## src/rtl/hazard_ctrl.sv

```systemverilog
// Pipeline hazard controller: load-use bubbles, branch squash, dmem-wait freeze,
// sticky halt, plus saturating stall/flush event counters.
module hazard_ctrl #(
  parameter int unsigned CNT_W = 16
) (
  input  logic             CLK,
  input  logic             nRST,
  input  logic             ihit,
  input  logic             dhit,
  input  logic [4:0]       id_rs,
  input  logic [4:0]       id_rt,
  input  logic             id_uses_rt,
  input  logic             ex_memread,
  input  logic [4:0]       ex_wsel,
  input  logic             mem_dREN,
  input  logic             mem_dWEN,
  input  logic             ex_pcsrc,
  input  logic             mem_halt,
  output logic             pc_en,
  output logic             ifid_en,
  output logic             ifid_flush,
  output logic             idex_en,
  output logic             idex_flush,
  output logic             exmem_en,
  output logic             memwb_en,
  output logic             memwb_flush,
  output logic             halt,
  output logic [CNT_W-1:0] stall_cnt,
  output logic [CNT_W-1:0] flush_cnt
);

  typedef enum logic [1:0] {RUN, DWAIT, HALT} state_t;

  state_t           state_q, state_d;
  logic [CNT_W-1:0] stall_cnt_q, stall_cnt_d;
  logic [CNT_W-1:0] flush_cnt_q, flush_cnt_d;
  logic             memreq, lduse, squash;

  assign memreq = mem_dREN | mem_dWEN;
  // r0 is hardwired zero, so a load targeting it never creates a dependency
  assign lduse  = ex_memread & (ex_wsel != 5'd0) &
                  ((ex_wsel == id_rs) | (id_uses_rt & (ex_wsel == id_rt)));

  always_ff @(posedge CLK or negedge nRST) begin
    if (!nRST) begin
      state_q     <= RUN;
      stall_cnt_q <= '0;
      flush_cnt_q <= '0;
    end else begin
      state_q     <= state_d;
      stall_cnt_q <= stall_cnt_d;
      flush_cnt_q <= flush_cnt_d;
    end
  end

  always_comb begin
    state_d = state_q;
    unique case (state_q)
      RUN: begin
        if (mem_halt)           state_d = HALT;
        else if (memreq && !dhit) state_d = DWAIT;
      end
      DWAIT:   if (dhit) state_d = RUN;
      HALT:    state_d = HALT;
      default: state_d = RUN;
    endcase
  end

  always_comb begin
    pc_en       = 1'b0;
    ifid_en     = 1'b0;
    ifid_flush  = 1'b0;
    idex_en     = 1'b0;
    idex_flush  = 1'b0;
    exmem_en    = 1'b0;
    memwb_en    = 1'b0;
    memwb_flush = 1'b0;
    halt        = 1'b0;
    squash      = 1'b0;
    if (nRST) begin
      unique case (state_q)
        RUN: begin
          {pc_en, ifid_en, idex_en, exmem_en, memwb_en} = '1;
          if (mem_halt) begin
            {pc_en, ifid_en, idex_en, exmem_en, memwb_en} = '0;
          end else if (memreq && !dhit) begin
            {pc_en, ifid_en, idex_en, exmem_en} = '0;
            memwb_flush = 1'b1;
          end else if (ex_pcsrc) begin
            ifid_flush = 1'b1;
            idex_flush = 1'b1;
            squash     = 1'b1;
          end else if (lduse) begin
            pc_en      = 1'b0;
            ifid_en    = 1'b0;
            idex_flush = 1'b1;
          end else if (!ihit) begin
            pc_en      = 1'b0;
            ifid_flush = 1'b1;
          end
        end
        DWAIT: begin
          memwb_en = 1'b1;
          if (dhit) {pc_en, ifid_en, idex_en, exmem_en} = '1;
          else      memwb_flush = 1'b1;
        end
        HALT:    halt = 1'b1;
        default: ;
      endcase
    end
  end

  always_comb begin
    stall_cnt_d = stall_cnt_q;
    flush_cnt_d = flush_cnt_q;
    if (!pc_en && state_q != HALT && stall_cnt_q != '1)
      stall_cnt_d = stall_cnt_q + CNT_W'(1);
    if (squash && flush_cnt_q != '1)
      flush_cnt_d = flush_cnt_q + CNT_W'(1);
  end

  assign stall_cnt = stall_cnt_q;
  assign flush_cnt = flush_cnt_q;

endmodule

```

## config.mk

```make
export PLATFORM = ihp-sg13g2
export DESIGN_NAME = hazard_ctrl
export DESIGN_NICKNAME = d
export VERILOG_FILES = /design/src/rtl/hazard_ctrl.sv
export SDC_FILE = /design/constraint.sdc
export NUM_CORES = 1
export LEC_CHECK = 0
export CAP_MARGIN = 0
export CORE_MARGIN = 20
export CORE_UTILIZATION = 60
export DETAILED_ROUTE_END_ITERATION = 8
export DONT_BUFFER_PORTS = 1
export GPL_TIMING_DRIVEN = 0
export HOLD_SLACK_MARGIN = 0.15
export MAX_ROUTING_LAYER = Metal4
export PLACE_DENSITY = 0.79
export SLEW_MARGIN = 5
export SYNTH_ARGS = -nofsm -noshare
export SYNTH_HDL_FRONTEND = slang
export SYNTH_SLANG_ARGS = --single-unit
export TNS_END_PERCENT = 50
```

## constraint.sdc

```tcl
create_clock -name CLK -period 3.7 [get_ports CLK]
set_clock_uncertainty 0.2 [all_clocks]
set_input_delay 0.37 -clock CLK [delete_from_list [all_inputs] [get_ports CLK]]
set_output_delay 0.37 -clock CLK [all_outputs]
set_load 0.1 [all_outputs]
```

==> flow_metrics.tcl, run 1 <==
set metrics [dict create \
    dp_hpwl_um 5061 \
    hold_path.class "input pin to flop" \
    place_inst 206 \
    max_slew_margin_pct 55.44 \
    swShare_pct 31.35 \
    drv_slew 0 \
    ctsRootBufferMaster "buf_4" \
    die_w_um 116.4 \
    finalWirelength_um 6570 \
    run_status "finished, final reports clean" \
    drc 0 \
    leakage_nw 119.1 \
    yosys_warnings 1 \
    antenna_cells 0 \
    die_area_um2 13540 \
    drt_iter0_markers 68 \
    htree_num_levels 3 \
    layout.nets 252 \
    ys_ff_latch 34 \
    crit_arrival_ns 2.11 \
    instances_no_fill 231 \
    cts_tree "done" \
    die_y_um 116.4 \
    postCtsSetupRepairBufs 0 \
    pin_count 66 \
    gp_congestion 0.6582 \
    cap_viol_max_count 0 \
    drive_gt1_share_pct 9.957 \
    cts_buffer_depth 2 \
    p_clk_share_pct 18.6 \
    grt_pass1_wl_um 10160 \
    syn-instance-count 201 \
    fmax_mhz 373.0 \
    cts_resized 0 \
    drtAntennaViolNets 0 \
    rsz0062_at_grt "no" \
    finalSetupViolCount 0 \
    required_ns 3.13 \
    drv_fanout 0 \
    start_util_pct 64.26 \
    crit_type "flop to primary output" \
    total_power_mw 0.9651 \
    p_seq_share_pct 75.1 \
    p_sw_mw 0.3025 \
    cp-end-kind "primary output" \
    area_delta_synth_final_pct 9.072 \
    power.density_nw_per_um2 252.8 \
    num_vias 1502 \
    core.rowCount 19 \
    synth_area_um2 3500 \
    combPwrFrac_pct 6.3 \
    holdBufCountCts 5 \
    cts_made_buffers 9 \
    detail_route.wl_per_cell_um 28.44 \
    holdWs_ns 0.2366 \
    track_usage_pct 9.353 \
    numPortBuffers 0 \
    grt_pass1_vias 1446 \
    final_cell_mix "dfrbpq_1 (34), xor2_1 (25), inv_1 (20)" \
    critPathLaunchType "flop" \
    worst_pin_slew_ns 1.117 \
    syn_nets 226 \
    final_util_pct 70.09 \
    clk_latency_ns 0.22 \
    fin_crit_ns 2.681 \
    tap_cells 0 \
    fin_setup_tns_ns 0 \
    fillerInstances 255 \
    cts_sinks 34 \
    ys_types 31 \
    synth_seq_area_share_pct 47.59 \
    final_common_cell "dfrbpq_1" \
    grt_max_degree 35 \
    core_region_area_um2 5447 \
    hold_violations 0 \
    drt-pass1-iter-count 4 \
    clk_pin_slew_ns 0.04 \
    fin_crit_sh_pct 72.46 \
    antenna_found_initial 0 \
    ir_worst_vdd_mv 1.877 \
    avgSynthCellArea_um2 17.41 \
    via_per_inst 6.502 \
    cp_max_fo 5 \
    grt_overflow 0 \
    p_int_mw 0.6624 \
]
-- layout make-up --
class	count	area, um2	area share (%)
plain buffers	9	103.4	2.709
flip-flops and latches	34	1666	43.63
inverters	15	87.09	2.281
clock buffers	9	130.6	3.422
clock inverters	6	32.66	0.8555
multi-input cells	143	1644	43.06
repair buffers	15	154.2	4.040
-- kinds of logic (layout without fill, tap and decap cells) --
family,Yosys count,in the layout,share of synthesized area [%]
simple gates,77,77,20.79
xor+xnor,36,36,14.93
flops,34,34,47.59
compound gates,26,26,9.174
buf+inv,24,54,5.443
mux,4,4,2.074
-- registers in the layout (all words and copies together) (netlist names) --
register / count
state_q: 2
flush_cnt: 16
stall_cnt: 16
-- through the flow --
stage               instance area [um2]  setup WS [ns]
floorplan                          3500          1.226
global placement                   3500          1.082
detailed placement                 3536         0.8685
CTS                                3781          1.006
global route                       3818         0.8922
finish                             3818          1.019
-- path summary, 6_finish.rpt --
| path | cells after the start | endpoint | slack, ns | start |
|---|---|---|---|---|
| hold / removal | 3 | flush_cnt[12] | 0.24 | ex_pcsrc |
| hold reg to reg | 1 | stall_cnt[13] | 0.38 | stall_cnt[13] |
| setup reg to reg | 9 | stall_cnt[1] | 1.02 | state_q[1] |
| max in group asynchronous | 3 | stall_cnt[13] | 2.31 | nRST |
| setup / recovery | 4 | idex_en | 1.02 | state_q[1] |
| min in group asynchronous | 2 | stall_cnt[9] | 0.68 | nRST |
-- power groups by stage --
stage                     registers [mW]  clock network [mW]  logic [mW]
final                              0.724               0.180      0.0609
after global routing               0.731               0.198      0.0676
after CTS                          0.727               0.185      0.0597
after detailed placement           0.732                   0      0.0529
after global placement             0.731                   0      0.0512
after floorplan                    0.716                   0      0.0467
-- worst max-delay path, stage by stage (launching register included) --
cell and delay [ns]:
dfrbpq_1 0.20, nand2b_1 0.13, or3_1 0.17, o21ai_1 0.86, buf_1 0.52
-- synthesized netlist by cell type (all sizes together) --
library cell,number,share of area (%)
dfrbpq,34,48
xor2,25,10
nor2,16,3.5
inv,15,2.5
a221oi,13,5.4
nand2,13,2.7
xnor2,11,4.6
nor3,10,3.4
buf,9,3.0
nand3,7,1.8
nand2b,5,1.3
nand4,5,1.6
nor4,5,1.6
o21ai,5,1.3
mux2,4,2.1
or2,4,1.0
a21o,3,1.1
a21oi,3,0.78
and2,3,0.78
nor2b,3,0.78
a22oi,2,0.62
or3,2,0.73
or4,2,0.83
and3,1,0.36
and4,1,0.41
-- layer usage --
layer,vias to the layer above,wire (um),track usage [%]
Metal5,-,0,-
Metal1,782,-,-
Metal3,29,2574,9.193
Metal2,691,3874,18.92
Metal4,0,121,0
No activity file was read; power rests on OpenSTA's default activity.
==> inputs of run 2 (changes only) <==
CORE_UTILIZATION = 56   (was 60)
PLACE_DENSITY = 0.77   (was 0.79)
clock period = 2.3 ns   (was 3.7 ns; I/O delays follow)
==> run 2 against run 1 <==
The run now ends with setup timing unresolved. Register-to-register slack worse by 1.1 ns. Final cell count is 4.3% higher. Sequential power is 62% higher. Count of clock-buffer cells in the layout stayed put. Utilization is 2.2 points lower. Power is 62% higher. Clock power is 62% higher. Sequential share of layout area is 2.1 points lower. Largest cell class unchanged. Largest power group unchanged. Highest routed layer unchanged.
==> flow_metrics.tcl, run 2 (synthesis gave the netlist of run 1 again) <==
set metrics [dict create \
    wl_metal4_um 279 \
    cts_made_buffers 9 \
    hold_path.class "input pin to flop" \
    die_w_um 119.1 \
    p_seq_share_pct 74.8 \
    dp_hpwl_um 5205 \
    cp-end-kind "flop" \
    cts_sinks 34 \
    grt_pass1_wl_um 10700 \
    grt_pass1_vias 1541 \
    tap_cells 0 \
    die_area_um2 14170 \
    cap_viol_max_count 0 \
    finalWirelength_um 7169 \
    drc 0 \
    rsz0062_at_grt "yes" \
    die_y_um 119.1 \
    cts_buffer_depth 2 \
    run_status "finished with violations" \
    core_region_area_um2 5951 \
    final_cell_mix "dfrbpq_1 (27), xor2_1 (25), inv_1 (20)" \
    grt_busiest_layer "Metal2" \
    final_common_cell "dfrbpq_1" \
    core.rowCount 20 \
    leakage_nw 144.1 \
    area_delta_synth_final_pct 15.50 \
    layout.nets 262 \
    ir_worst_vdd_mv 2.906 \
    antenna_cells 0 \
    hold_violations 0 \
    drtAntennaViolNets 0 \
    instances_no_fill 241 \
    worst_pin_slew_ns 1.103 \
    final_area_um2 4042 \
    num_vias 1601 \
    clk_pin_slew_ns 0.04 \
    grt_overflow 0 \
    via_per_inst 6.643 \
    cp_max_fo 8 \
    fmax_mhz 419.3 \
    pin_count 66 \
    track_usage_pct 9.985 \
    power.density_nw_per_um2 386.3 \
    ctsRootBufferMaster "buf_4" \
    swShare_pct 31.63 \
    p_clk_share_pct 18.7 \
    crit_type "flop to flop" \
    clk_latency_ns 0.22 \
    fin_crit_sh_pct 103.7 \
    wl_metal2_um 4228 \
    p_sw_mw 0.4939 \
    use_metal3_pct 9.550 \
    cts_tree "done" \
    global_route.usage.metal4_pct 0.5130 \
    gp_congestion 0.6616 \
    crit_arrival_ns 2.27 \
    place_area_um2 3536 \
    combPwrFrac_pct 6.5 \
    drt-pass1-iter-count 4 \
    grt_max_degree 35 \
    numPortBuffers 0 \
    finalSetupViolCount 16 \
    detail_route.wl_per_cell_um 29.75 \
    start_util_pct 58.81 \
    drv_fanout 0 \
    drt_iter0_markers 129 \
    finalWorstSetupSlack_ns -0.08474 \
    critPathLaunchType "flop" \
    fin_crit_ns 2.385 \
    drv_slew 0 \
    grt_use_metal2_pct 20.04 \
    p_int_mw 1.068 \
    antenna_found_initial 0 \
    required_ns 2.19 \
    metal3_length_um 2661 \
    violations "setup timing" \
    fillerInstances 282 \
    max_slew_margin_pct 56.02 \
    place_inst 206 \
    htree_num_levels 3 \
    drive_gt1_share_pct 14.52 \
]
-- run 2: what timing repair did --
action	4_1_cts	5_1_grt
hold buffers	6	0
setup buffers	9	1
pin swaps	5	7
endpoints found under the setup margin	25	25
gates cloned	0	0
gates resized for setup	16	6
hold endpoints to repair	37	0
-- run 2: layout make-up --
cell class | count | area (um2) | share of cell area, %
flip-flops and latches | 34 | 1678 | 41.52
clock buffers | 9 | 130.6 | 3.232
plain buffers | 9 | 150.6 | 3.725
repair buffers | 25 | 313.9 | 7.765
clock inverters | 6 | 32.66 | 0.8079
multi-input cells | 143 | 1649 | 40.80
inverters | 15 | 87.09 | 2.154
-- run 2: metal layers --
metal	share of wire, %	vias up
Metal5	0	-
Metal1	-	805
Metal3	37	51
Metal4	3.9	0
Metal2	59	745
-- run 2: power by group through the flow --
| stage | sequential (mW) | combinational, mW | clock (mW) |
|---|---|---|---|
| floorplan | 1.15 | 0.0751 | 0 |
| global placement | 1.18 | 0.0822 | 0 |
| detailed placement | 1.18 | 0.0880 | 0 |
| CTS | 1.17 | 0.0995 | 0.300 |
| global route | 1.18 | 0.111 | 0.324 |
| finish | 1.17 | 0.102 | 0.291 |
-- run 2: final timing paths --
check                        startpoint       endpoint  slack (ns)  depth (start not counted)
min reg2reg                flush_cnt[5]   flush_cnt[5]        0.25                          1
min in group asynchronous          nRST   stall_cnt[9]        0.33                          1
max                          state_q[1]  stall_cnt[13]       -0.08                          9
max in group asynchronous          nRST  stall_cnt[13]        1.03                          3
min                            ex_pcsrc   stall_cnt[5]        0.17                          4
max reg2reg                  state_q[1]  stall_cnt[13]       -0.08                          9
-- run 2: through the flow --
step	hold slack, ns	setup slack, ns	TNS, ns	total power [mW]	utilization (%)
5_1_grt	0.1869	-0.1900	-2.538	1.612	67.93
3_3_place_gp	0.09876	-0.1880	-2.152	1.258	58.81
4_1_cts	0.1566	-0.09892	-1.177	1.570	67.13
2_1_floorplan	0.07916	0.007261	0	1.228	-
3_5_place_dp	0.09889	-0.3743	-3.993	1.266	59.42
6_report	0.1747	-0.08474	-0.7123	1.562	67.93
-- run 2: worst max-delay path, stage by stage, from the launching register on --
cell	delay (ns)
dfrbpq_2	0.19
nand2b_1	0.10
or3_1	0.16
o21ai_1	0.85
a21o_1	0.32
buf_8	0.10
buf_16	0.07
buf_16	0.07
a221oi_1	0.08
xor2_1	0.12
==> inputs of run 3 (changes only) <==
PLACE_DENSITY = 0.81   (was 0.77)
==> run 3 against run 2 <==
Register-to-register slack lost 0.03 ns. Critical endpoint is now stall_cnt[10]. Power up 0.42%. Worst setup slack worse by 0.034 ns. Die area unchanged. Utilization decreased by 0.67 points. Critical path type unchanged. The run still ends with setup timing unresolved. Wire length is 3.6% higher. Clock power grew 3%.
==> flow_metrics.tcl, run 3 (synthesis gave the netlist of run 1 again) <==
set metrics [dict create \
    drv_slew 0 \
    die_w_um 119.1 \
    drt_iter0_markers 119 \
    cp-end-kind "flop" \
    via_per_inst 6.798 \
    rsz0062_at_grt "yes" \
    die_y_um 119.1 \
    crit_path_frequent_cell "buf_16" \
    drv_fanout 0 \
    finalWirelength_um 7430 \
    ctsRootBufferMaster "buf_4" \
    path_buf_inv 3 \
    dp_hpwl_um 5471 \
    num_vias 1618 \
    fillerInstances 272 \
    die_area_um2 14170 \
    cts_buffer_depth 2 \
    detail_route.wl_per_cell_um 31.22 \
    final_common_cell "dfrbpq_1" \
    crit_arrival_ns 2.30 \
    ir_worst_vdd_mv 3.784 \
    leakage_nw 146.8 \
    cap_viol_max_count 0 \
    max_slew_margin_pct 53.11 \
    min_path_cells 4 \
    drtAntennaViolNets 0 \
    crit_family "compound AO/OA/AOI/OAI gates" \
    cts_sinks 34 \
    drc 0 \
    holdWs_ns 0.1663 \
    power.density_nw_per_um2 391.8 \
    cp.depth 9 \
    fmax_mhz 413.5 \
    start_util_pct 58.81 \
    crit_type "flop to flop" \
    fin_crit_ns 2.418 \
    violations "setup timing" \
    antenna_found_initial 0 \
    antenna_cells 0 \
    final_cell_mix "dfrbpq_1 (30), xor2_1 (25), inv_1 (20)" \
    crit_slowest_cell "o21ai_1" \
    numPortBuffers 0 \
    gp_congestion 0.6867 \
    worst_pin_slew_ns 1.176 \
    drive_gt1_share_pct 13.87 \
    total_power_mw 1.568 \
    worstPathCellList "nand2b_1 > or3_1 > o21ai_1 > a21o_1 > buf_8 > buf_16 > buf_16 > a221oi_1 > xor2_1" \
    finalWorstSetupSlack_ns -0.1184 \
    cts_made_buffers 9 \
    run_status "finished with violations" \
    area_delta_synth_final_pct 14.36 \
    critPathLaunchType "flop" \
    grt_overflow 0 \
    clk_pin_slew_ns 0.04 \
    fin_crit_sh_pct 105.1 \
    grt_max_degree 35 \
    grt_pass1_wl_um 10980 \
    track_usage_pct 10.25 \
    finalSetupViolCount 17 \
    htree_num_levels 3 \
    grt_pass1_vias 1499 \
    core.rowCount 20 \
    instances_no_fill 238 \
    slowest_delay_ns 0.90 \
    hold_path.class "input pin to flop" \
    tap_cells 0 \
    drt-pass1-iter-count 4 \
    layout.nets 259 \
    required_ns 2.19 \
    dpl_worst_slack_ns -0.4085 \
    hold_violations 0 \
    clk_latency_ns 0.23 \
    reg2reg_depth 9 \
    cp_max_fo 8 \
    cts_tree "done" \
    core_region_area_um2 5951 \
    place_inst 206 \
    pin_count 66 \
]
## run 3: cell type report
type / instances / area [um2] / area share [%]
plain buffers: 9 / 150.6 / 3.762
clock buffers: 9 / 130.6 / 3.264
clock inverters: 6 / 32.66 / 0.8160
inverters: 15 / 87.09 / 2.176
multi-input cells: 143 / 1653 / 41.30
flip-flops and latches: 34 / 1673 / 41.80
repair buffers: 22 / 275.8 / 6.890
## run 3: path summary, 6_finish.rpt
| kind | start | end | slack, ns |
|---|---|---|---|
| max in group asynchronous | nRST | flush_cnt[6] | 1.04 |
| min in group asynchronous | nRST | flush_cnt[3] | 0.56 |
| worst max register to register | state_q[1] | stall_cnt[10] | -0.12 |
| worst max-delay path | state_q[1] | stall_cnt[10] | -0.12 |
| worst min-delay path | ex_pcsrc | stall_cnt[5] | 0.17 |
| worst min register to register | flush_cnt[3] | flush_cnt[3] | 0.25 |
## run 3: repair_timing
| action | in CTS | in global routing |
|---|---|---|
| pin swaps | 6 | 8 |
| hold endpoints to repair | 37 | 0 |
| setup endpoints to repair | 23 | 25 |
| gates resized for setup | 14 | 4 |
| setup buffers | 5 | 0 |
| hold buffers | 6 | 0 |
## run 3: where the power goes
part           internal [mW]  switching [mW]
Clock                  0.151           0.149
Sequential             0.864           0.302
Combinational         0.0520          0.0502
Total                   1.07           0.501
## run 3: metal layers
layer,vias to the layer above,routed length [um],part of all wire (%),global-route usage [%]
Metal5,-,0,0,-
Metal1,791,-,-,-
Metal3,70,2827,38,8.839
Metal2,757,4317,58,22.16
Metal4,0,284,3.8,0.2394
## run 3: through the flow
stage | TNS [ns] | instance area [um2] | util (%)
floorplan | 0 | 3500 | -
global placement | -2.141 | 3500 | 58.81
finish | -1.633 | 4003 | 67.26
CTS | -1.853 | 3948 | 66.34
detailed placement | -4.254 | 3536 | 59.42
global route | -2.625 | 4003 | 67.26
## run 3: worst min-delay path: cells and delay by family
kind	cells	cell delay (ns)
AO/OA/AOI/OAI	1	0.12
AND/OR/NAND/NOR	2	0.15
XOR/XNOR	1	0.05
